## config.mk

```make
export PLATFORM = ihp-sg13g2
export DESIGN_NAME = mngr_stream_agent_flat
export DESIGN_NICKNAME = d
export VERILOG_FILES = /design/src/rtl/mngr_pkg.sv /design/src/rtl/mngr_stream_agent_if.sv /design/src/rtl/mngr_table.sv /design/src/rtl/mngr_stream_agent.sv /design/src/flat_wrapper.sv
export SDC_FILE = /design/constraint.sdc
export NUM_CORES = 2
export LEC_CHECK = 0
export BUFFER_PORTS_ARGS = -buffer_cell sg13g2_buf_2
export CAP_MARGIN = 20
export CORE_UTILIZATION = 29
export CTS_BUF_LIST = sg13g2_buf_4 sg13g2_buf_8
export DETAILED_ROUTE_END_ITERATION = 8
export PLACE_DENSITY = 0.52
export SYNTH_ARGS = -nofsm -noshare
export SYNTH_HDL_FRONTEND = slang
export SYNTH_HIERARCHICAL = 1
export SYNTH_SLANG_ARGS = --single-unit
```

## constraint.sdc

```tcl
create_clock -name clk -period 3.7 [get_ports clk]
set_input_delay 0.74 -clock clk [delete_from_list [all_inputs] [get_ports clk]]
set_output_delay 0.74 -clock clk [all_outputs]
set_load 0.05 [all_outputs]
```

## src/rtl/mngr_pkg.sv

```systemverilog
// Shared types and constants for the mngr stream agent slice.
//   mngr_msg_t        32-bit stream word
//   mngr_state_e      agent run state: IDLE, RUN, PASS, FAIL
//   MNGR_TIMEOUT_GOT  word reported as fail_got when the idle watchdog fires
package mngr_pkg;

  typedef logic [31:0] mngr_msg_t;

  typedef enum logic [1:0] {
    IDLE,
    RUN,
    PASS,
    FAIL
  } mngr_state_e;

  localparam mngr_msg_t MNGR_TIMEOUT_GOT = 32'hDEAD_0000;

endpackage

```

## src/rtl/mngr_stream_agent_if.sv

```systemverilog
// Handshake bundle between the manager agent and the processor.
//   mngr2proc_msg/val/rdy  manager -> processor source stream
//   proc2mngr_msg/val/rdy  processor -> manager sink stream
// Modports: master = manager side, slave = processor side.
interface mngr_stream_agent_if;
  import mngr_pkg::*;

  mngr_msg_t mngr2proc_msg;
  logic      mngr2proc_val;
  logic      mngr2proc_rdy;
  mngr_msg_t proc2mngr_msg;
  logic      proc2mngr_val;
  logic      proc2mngr_rdy;

  modport master (
    output mngr2proc_msg,
    output mngr2proc_val,
    input  mngr2proc_rdy,
    input  proc2mngr_msg,
    input  proc2mngr_val,
    output proc2mngr_rdy
  );

  modport slave (
    input  mngr2proc_msg,
    input  mngr2proc_val,
    output mngr2proc_rdy,
    output proc2mngr_msg,
    output proc2mngr_val,
    input  proc2mngr_rdy
  );

endinterface

```

## src/rtl/mngr_table.sv

```systemverilog
// DEPTH x 32 register file: one synchronous write port, one asynchronous
// read port. Contents are not reset.
//   clk          clock
//   we/waddr/wdata  write port (lands at posedge)
//   raddr/rdata     combinational read port
module mngr_table
  import mngr_pkg::*;
#(
  parameter int unsigned DEPTH = 64,
  parameter int unsigned AW    = $clog2(DEPTH)
) (
  input  logic          clk,
  input  logic          we,
  input  logic [AW-1:0] waddr,
  input  mngr_msg_t     wdata,
  input  logic [AW-1:0] raddr,
  output mngr_msg_t     rdata
);

  mngr_msg_t mem [DEPTH];

  always_ff @(posedge clk) begin
    if (we) mem[waddr] <= wdata;
  end

  assign rdata = mem[raddr];

endmodule

```

## src/rtl/mngr_stream_agent.sv

```systemverilog
// Manager end of the mngr stream interface. Streams a preloaded source table
// to the processor and checks returned words against a preloaded expected
// table, reporting pass/fail and first-mismatch details.
//   clk, rst              clock, asynchronous active-high reset
//   cfg_we/sel/addr/data  table load port (IDLE only; sel 0 = source, 1 = expected)
//   src_cnt, exp_cnt      word counts, sampled on start
//   start                 pulse: IDLE/PASS/FAIL -> RUN
//   bus (master)          mngr2proc / proc2mngr handshakes
//   done, pass            run result, sticky until next start
//   fail_idx/got/exp      first mismatch details
// Optional: define MNGR_TIMEOUT_EN to enable the idle-cycle watchdog
// (TIMEOUT_CYC RUN cycles without any transfer -> FAIL).
module mngr_stream_agent
  import mngr_pkg::*;
#(
  parameter int unsigned DEPTH       = 64,
  parameter int unsigned AW          = $clog2(DEPTH),
  parameter int unsigned TIMEOUT_CYC = 4096
) (
  input  logic                clk,
  input  logic                rst,
  input  logic                cfg_we,
  input  logic                cfg_sel,
  input  logic [AW-1:0]       cfg_addr,
  input  mngr_msg_t           cfg_data,
  input  logic [AW:0]         src_cnt,
  input  logic [AW:0]         exp_cnt,
  input  logic                start,
  mngr_stream_agent_if.master bus,
  output logic                done,
  output logic                pass,
  output logic [AW:0]         fail_idx,
  output mngr_msg_t           fail_got,
  output mngr_msg_t           fail_exp
);

  typedef logic [AW:0] ptr_t;

  mngr_state_e state_q, state_d;
  ptr_t        src_ptr_q, src_ptr_d, exp_ptr_q, exp_ptr_d;
  ptr_t        src_cnt_q, src_cnt_d, exp_cnt_q, exp_cnt_d;
  ptr_t        fail_idx_q, fail_idx_d;
  mngr_msg_t   fail_got_q, fail_got_d, fail_exp_q, fail_exp_d;
  mngr_msg_t   src_rd, exp_rd;
  logic        src_val, snk_rdy, src_xfer, snk_xfer;
  logic        cfg_ok;

`ifdef MNGR_TIMEOUT_EN
  localparam logic [15:0] TO_LAST = 16'(TIMEOUT_CYC - 1);
  logic [15:0] to_cnt_q, to_cnt_d;
`else
  // Watchdog compiled out; the parameter stays so overrides remain legal.
  if (TIMEOUT_CYC == 0) begin : g_no_timeout
  end
`endif

  assign cfg_ok = cfg_we && (state_q == IDLE);

  mngr_table #(.DEPTH(DEPTH), .AW(AW)) u_src_tab (
    .clk   (clk),
    .we    (cfg_ok && !cfg_sel),
    .waddr (cfg_addr),
    .wdata (cfg_data),
    .raddr (src_ptr_q[AW-1:0]),
    .rdata (src_rd)
  );

  mngr_table #(.DEPTH(DEPTH), .AW(AW)) u_exp_tab (
    .clk   (clk),
    .we    (cfg_ok && cfg_sel),
    .waddr (cfg_addr),
    .wdata (cfg_data),
    .raddr (exp_ptr_q[AW-1:0]),
    .rdata (exp_rd)
  );

  always_comb begin
    state_d    = state_q;
    src_ptr_d  = src_ptr_q;
    exp_ptr_d  = exp_ptr_q;
    src_cnt_d  = src_cnt_q;
    exp_cnt_d  = exp_cnt_q;
    fail_idx_d = fail_idx_q;
    fail_got_d = fail_got_q;
    fail_exp_d = fail_exp_q;
    src_val    = 1'b0;
    snk_rdy    = 1'b0;
    src_xfer   = 1'b0;
    snk_xfer   = 1'b0;
`ifdef MNGR_TIMEOUT_EN
    to_cnt_d   = to_cnt_q;
`endif
    case (state_q)
      RUN: begin
        src_val  = (src_ptr_q < src_cnt_q);
        snk_rdy  = (exp_ptr_q < exp_cnt_q);
        src_xfer = src_val && bus.mngr2proc_rdy;
        snk_xfer = snk_rdy && bus.proc2mngr_val;
        if (src_xfer) src_ptr_d = src_ptr_q + ptr_t'(1);
        if (snk_xfer && (bus.proc2mngr_msg == exp_rd)) exp_ptr_d = exp_ptr_q + ptr_t'(1);
`ifdef MNGR_TIMEOUT_EN
        to_cnt_d = (src_xfer || snk_xfer) ? '0 : to_cnt_q + 16'd1;
`endif
        // Completion looks at registered pointers, so PASS lands one cycle
        // after the last transfer; a mismatch always wins.
        if (snk_xfer && (bus.proc2mngr_msg != exp_rd)) begin
          state_d    = FAIL;
          fail_idx_d = exp_ptr_q;
          fail_got_d = bus.proc2mngr_msg;
          fail_exp_d = exp_rd;
        end else if ((src_ptr_q == src_cnt_q) && (exp_ptr_q == exp_cnt_q)) begin
          state_d = PASS;
        end
`ifdef MNGR_TIMEOUT_EN
        else if (!src_xfer && !snk_xfer && (to_cnt_q == TO_LAST)) begin
          state_d    = FAIL;
          fail_idx_d = exp_ptr_q;
          fail_got_d = MNGR_TIMEOUT_GOT;
          fail_exp_d = exp_rd;
        end
`endif
      end
      default: begin
        // IDLE, PASS and FAIL all (re)start a run on start.
        if (start) begin
          state_d    = RUN;
          src_cnt_d  = src_cnt;
          exp_cnt_d  = exp_cnt;
          src_ptr_d  = '0;
          exp_ptr_d  = '0;
          fail_idx_d = '0;
          fail_got_d = '0;
          fail_exp_d = '0;
`ifdef MNGR_TIMEOUT_EN
          to_cnt_d   = '0;
`endif
        end
      end
    endcase
  end

  always_ff @(posedge clk or posedge rst) begin
    if (rst) begin
      state_q    <= IDLE;
      src_ptr_q  <= '0;
      exp_ptr_q  <= '0;
      src_cnt_q  <= '0;
      exp_cnt_q  <= '0;
      fail_idx_q <= '0;
      fail_got_q <= '0;
      fail_exp_q <= '0;
`ifdef MNGR_TIMEOUT_EN
      to_cnt_q   <= '0;
`endif
    end else begin
      state_q    <= state_d;
      src_ptr_q  <= src_ptr_d;
      exp_ptr_q  <= exp_ptr_d;
      src_cnt_q  <= src_cnt_d;
      exp_cnt_q  <= exp_cnt_d;
      fail_idx_q <= fail_idx_d;
      fail_got_q <= fail_got_d;
      fail_exp_q <= fail_exp_d;
`ifdef MNGR_TIMEOUT_EN
      to_cnt_q   <= to_cnt_d;
`endif
    end
  end

  assign bus.mngr2proc_val = src_val;
  assign bus.mngr2proc_msg = (state_q == RUN) ? src_rd : '0;
  assign bus.proc2mngr_rdy = snk_rdy;
  assign done              = (state_q == PASS) || (state_q == FAIL);
  assign pass              = (state_q == PASS);
  assign fail_idx          = fail_idx_q;
  assign fail_got          = fail_got_q;
  assign fail_exp          = fail_exp_q;

endmodule

```

## src/flat_wrapper.sv

```systemverilog
// flat-port wrapper written by rule: the top's interface ports become plain ports
module mngr_stream_agent_flat import mngr_pkg::*;
#(
  parameter int unsigned DEPTH       = 64,
  parameter int unsigned AW          = $clog2(DEPTH),
  parameter int unsigned TIMEOUT_CYC = 4096
)
  (clk, rst, cfg_we, cfg_sel, cfg_addr, cfg_data, src_cnt, exp_cnt, start, done, pass, fail_idx, fail_got, fail_exp, bus_mngr2proc_msg, bus_mngr2proc_val, bus_mngr2proc_rdy, bus_proc2mngr_msg, bus_proc2mngr_val, bus_proc2mngr_rdy);
  mngr_stream_agent_if bus_i ();
  input  logic clk;
  input  logic rst;
  input  logic cfg_we;
  input  logic cfg_sel;
  input  logic [AW-1:0] cfg_addr;
  input  mngr_msg_t cfg_data;
  input  logic [AW:0] src_cnt;
  input  logic [AW:0] exp_cnt;
  input  logic start;
  output logic done;
  output logic pass;
  output logic [AW:0] fail_idx;
  output mngr_msg_t fail_got;
  output mngr_msg_t fail_exp;
  output wire logic [$bits(bus_i.mngr2proc_msg)-1:0] bus_mngr2proc_msg;
  output wire logic [$bits(bus_i.mngr2proc_val)-1:0] bus_mngr2proc_val;
  input wire logic [$bits(bus_i.mngr2proc_rdy)-1:0] bus_mngr2proc_rdy;
  input wire logic [$bits(bus_i.proc2mngr_msg)-1:0] bus_proc2mngr_msg;
  input wire logic [$bits(bus_i.proc2mngr_val)-1:0] bus_proc2mngr_val;
  output wire logic [$bits(bus_i.proc2mngr_rdy)-1:0] bus_proc2mngr_rdy;
  assign bus_mngr2proc_msg = bus_i.mngr2proc_msg;
  assign bus_mngr2proc_val = bus_i.mngr2proc_val;
  assign bus_i.mngr2proc_rdy = bus_mngr2proc_rdy;
  assign bus_i.proc2mngr_msg = bus_proc2mngr_msg;
  assign bus_i.proc2mngr_val = bus_proc2mngr_val;
  assign bus_proc2mngr_rdy = bus_i.proc2mngr_rdy;
  mngr_stream_agent #(.DEPTH(DEPTH), .AW(AW), .TIMEOUT_CYC(TIMEOUT_CYC)) u_core (.clk(clk), .rst(rst), .cfg_we(cfg_we), .cfg_sel(cfg_sel), .cfg_addr(cfg_addr), .cfg_data(cfg_data), .src_cnt(src_cnt), .exp_cnt(exp_cnt), .start(start), .bus(bus_i), .done(done), .pass(pass), .fail_idx(fail_idx), .fail_got(fail_got), .fail_exp(fail_exp));
endmodule
```

==> metrics list <==
- The die is 1.15 mm tall.
* Violations in the final reports: max-fanout violations
* Share of the synthesized netlist area taken by xor and xnor gates: less than 1%
- Across all setup checks in the final design, the least slack found is approximately 0.21 ns.
- Syn Inst Count: approximately 12000
- Post-synthesis compound-gate area fraction: ~1.4%
- The most used flip-flop cell after synthesis is sg13g2_dfrbpq_1.
- OpenSTA, run right after detailed placement, puts the worst setup slack at roughly 0.069 ns.
- Actual transition at the worst max-transition pin: 0.782 ns
* Data arrival, critical path: approximately 4.0 ns
- Number of max-fanout violations in the final report: 16
- Final setup viols: 0
- Compared with the post-synthesis result, the final layout area differs by 15.4%.
* Residual antenna-violating net count after detailed routing: 0
* Maximum fanout encountered on the critical timing path: 8
- Aggregate global routing overflow: 0
- Multiplexer fraction of the synthesized cell area: between 30 and 40%
- Total vias in the final route: approximately 110k
* Worst reg2reg path startpoint: u_core/exp_ptr_q[2]
- Clock insertion delay at the later pin of the skew report: 0.69 ns
* Global placement routability congestion: 0.454
- Setup repair after global routing could not meet its margin everywhere.
* Required time of the worst setup path: 4.25 ns
* Layout Nets: 18400
* CP peak stage delay: approximately 0.43 ns
- The first global-routing pass estimated approximately 1200 mm of wire.
- Dividing the detail-routed wire length by the instance count gives approximately 46 um.
- The die covers between 1000000 and 1500000 sq um.
* Seq cells post-synth: 4197
* Placed wire-length estimate: 639 mm
- The first detailed-routing pass took 5 iterations.
- Final Max Tran Viols: 0
- Clock tree synthesis found a total of roughly 4200 sinks.
- Yosys top cell area share: 57.4%
- Start point of the critical path: u_core/exp_ptr_q[2]
- The flow ran to the end, but the final reports show violations.
* Post-route worst hold slack: 0.263 ns
- Most numerous cell on the critical path: sg13g2_buf_8
- Initial antenna violation count: between 50 and 60
- In the routed layout, each cell is associated on average with a via count of 6.11.
* Area used by sequential logic in the layout: 206000 sq um
- Sorting the synthesized cells by area gives the leading types as sg13g2_dfrbpq_1 57%, sg13g2_mux2_1 21%, sg13g2_mux4_1 12%.
* Post-synthesis simple-gate area fraction: under 10%
- Via count of the first global-routing pass: about 120k
* Total of warnings raised by yosys: 6
- After synthesis, the mean cell area works out to about 29 sq um.
- Clk_skew: between 0.03 and 0.04 ns
- Counting along the longest clock path gives a buffer depth of 5.
- After synthesis, the largest family of logic cells by area is multiplexers.
- Hold Path Stages: 3
* Crit path buffers/inverters: 8
- Startpoint of the lowest-slack hold path: bus_proc2mngr_msg[13]
- The critical path goes through buf_8 > buf_8 > buf_8 > buf_2 > buf_2 > mux4_1 > mux4_1 > a22oi_1 > nand2_1 > xnor2_1 > nand4_1 > nor3_1 > nand3_1 > buf_4 > and4_1 > buf_4 > buf_8 > nand2_1 > o21ai_1.
* Clock tree from TritonCTS: done
* Worst reg2reg endpoint: u_core/fail_exp[24]
- Area used by multi-input combinational logic: around 130000 sq um
- In the final layout, the share of cells above drive strength 1 is approximately a tenth.
* Global-route usage over all layers: between 8 and 9%
- The hold violation count in the final report is 0.
* Class of the most critical setup path: reg -> reg
- Summing the sequential cell areas from Yosys gives a little under three fifths of the chip area.
- Measured in cells, the most critical reg-to-reg path has a length of 19.
- Hold path endpoint: u_core/fail_got[13]
- After synthesis, the netlist uses 36 different library cells.
- The initial utilization of the core area, before any placement, comes to between 20% and 30%.
- Setup slack on the worst reg-to-reg path comes out at around 0.21 ns.
* CP Capture Type: flop
* Site Rows: slightly below 300
- During I/O placement, the number of pins put on the boundary was 198.
- DR iter-0 viols: approximately 5300
- Cell taking the most area after synthesis: sg13g2_dfrbpq_1
* Total leakage power: approximately 53000 nW
- Die span in x: ~1.1 mm
- In this run the clock root is driven by a sg13g2_buf_8.
- The slowest stage of the critical path belongs to the cell sg13g2_a22oi_1.
- Number of CTS-inserted buffers: a little over 700
- Port buffering added around 200 buffers.
* Kind of path behind the tightest hold check: in -> reg
- CTS built an H-tree with a depth of 7.
- Total power for the finished layout comes to around 100 mW.
- The worst pin sits at a relative slew slack of ~70%.
* Max-cap violations: 0
* Power per standard cell area: 247 nW/um^2
* Peak supply drop: around 16 mV
- The routed design has 849 mm of wire.
- For this run, the top clock speed supported by timing is between 0.2 and 0.3 GHz.
- CTS clock-pin slew for the worst setup and hold paths: 0.03 ns
- Tcrit/Tclk final: 94.2%
- Period minus WS final: around 3.5 ns
- The cell area that synthesis handed to floorplanning was between 300000 and 400000 sq um.
* Filler cell count: 75500
* Final core area utilization: 33.6%
- The worst setup path is launched from a flop.
* Largest delay contributor family on the critical path: buffers and inverters
* Well Taps: 0
- Maximum number of pins on one net before global-route repair: 17
- DRC errors left: 0
- Core region area: 1230000 sq um
==> synth_stat cells (2+ instances only) <==
cell                n
sg13g2_nand2b_1   113
sg13g2_o21ai_1    208
sg13g2_nor2_2      14
sg13g2_a21oi_1    100
sg13g2_xor2_1       5
sg13g2_buf_8      423
sg13g2_xnor2_1     33
sg13g2_and4_1       2
sg13g2_nand2_1    156
sg13g2_buf_4      343
sg13g2_inv_2        3
sg13g2_buf_1      531
sg13g2_inv_1       95
sg13g2_a221oi_1    55
sg13g2_and2_1      50
sg13g2_or2_1       15
sg13g2_and3_1       3
sg13g2_nor2b_2      9
sg13g2_nor3_1       4
sg13g2_a21o_1      11
sg13g2_nor2b_1     67
sg13g2_nor4_1       4
sg13g2_dfrbpq_1  4197
sg13g2_buf_16      13
sg13g2_mux2_1    4201
sg13g2_nand3_1     59
sg13g2_nor2_1     141
sg13g2_nand3b_1     4
sg13g2_mux4_1    1144
sg13g2_tiehi        2
sg13g2_buf_2      164
sg13g2_nand4_1     18
sg13g2_a22oi_1    131
==> how the worst max path moves through the flow <==
stage                       endpoint  slack, ns  depth (start not counted)
3_3_place_gp     u_core/fail_exp[29]      -0.04                         17
4_1_cts        bus_mngr2proc_msg[22]      -0.26                         14
5_1_grt        bus_mngr2proc_msg[31]      -0.38                         12
2_1_floorplan    u_core/exp_cnt_q[0]       1.01                          1
6_report         u_core/fail_exp[24]       0.21                         19
3_5_place_dp     u_core/fail_exp[29]       0.07                         17
==> flip-flops by register name (all words and copies together) (netlist names) <==
name                  count
u_core/exp_cnt_q          7
u_core/exp_ptr_q          7
u_core/fail_exp          32
u_core/fail_got          32
u_core/fail_idx           7
u_core/src_cnt_q          7
u_core/src_ptr_q          7
u_core/state_q            2
u_core/u_exp_tab/mem   2048
u_core/u_src_tab/mem   2048
==> per-layer routing <==
metal | wire length, um | share of wire, % | global-route usage [%]
Metal3 | 401000 | 47 | 14.1
Metal4 | 12900 | 1.5 | 0.0916
Metal5 | 287 | 0.034 | 0
Metal2 | 434000 | 51 | 18.5
==> per-stage QoR <==
| stage | setup TNS [ns] | instance area [sq um] | std cells |
|---|---|---|---|
| after floorplan | 0 | 388000 | 16400 |
| after global placement | -0.140 | 389000 | 17400 |
| after detailed placement | 0 | 389000 | 17400 |
| after CTS | -4.03 | 411000 | 18200 |
| after global routing | -8.94 | 413000 | 18300 |
| final | 0 | 413000 | 18400 |
==> power breakdown <==
group | internal [mW] | total, mW | switching (mW)
sequential | 61.8 | 62.0 | 0.212
clock | 14.7 | 27.2 | 12.4
combinational | 6.80 | 13.1 | 6.25
total | 83.4 | 102 | 18.8
==> cells in the final DEF, fill, tap and decap left out, drive strengths merged, types with 5 or more instances in the layout <==
| cell type | netlist | routed |
|---|---|---|
| buf | 1474 | 3330 |
| a221oi | 55 | 55 |
| nand2 | 156 | 156 |
| dlygate4sd3 | 0 | 23 |
| and2 | 50 | 50 |
| o21ai | 208 | 208 |
| xor2 | 5 | 5 |
| dfrbpq | 4197 | 4197 |
| tiehi | 2 | 4096 |
| mux2 | 4201 | 4201 |
| a21oi | 100 | 100 |
| nand2b | 113 | 113 |
| a21o | 11 | 11 |
| nor2 | 155 | 155 |
| inv | 98 | 103 |
| nand4 | 18 | 18 |
| antennanp | 0 | 67 |
| xnor2 | 33 | 33 |
| nand3 | 59 | 59 |
| or2 | 16 | 16 |
| mux4 | 1144 | 1144 |
| a22oi | 131 | 131 |
| nor2b | 76 | 76 |
==> kinds of logic after synthesis <==
| logic type | count (synthesis) |
|---|---|
| multiplexers | 5345 |
| flip-flops | 4197 |
| buffers and inverters | 1572 |
| AND/OR/NAND/NOR | 662 |
| AO/OA/AOI/OAI | 505 |
| XOR/XNOR | 38 |
| other | 2 |
==> final cells by class <==
cell class	count	share of cell area (%)
Clock inverter	5	0.00790
Multi-Input combinational cell	6550	31.8
Sequential cell	4197	49.8
Tie cell	4096	7.19
Antenna cell	67	0.0883
Timing Repair Buffer	2615	6.82
Clock buffer	738	4.21
Inverter	98	0.130
==> what timing repair did <==
item,in CTS,in global routing
pin swaps,56,81
setup buffers,45,66
endpoints found under the hold margin,14,9
resized for setup,497,177
endpoints found under the setup margin,32,112
hold buffers,14,9
==> worst reg2reg max path, delay by kind of cell (launching register included) <==
family,cells,stage delay (ns)
AOI/OAI and AO/OA,2,0.49
xor gates and xnor gates,1,0.13
buffers and inverters,8,1.07
DFF,1,0.20
muxes,2,0.57
and+or+nand+nor,6,0.88
Power figures use the tool's default switching activity.
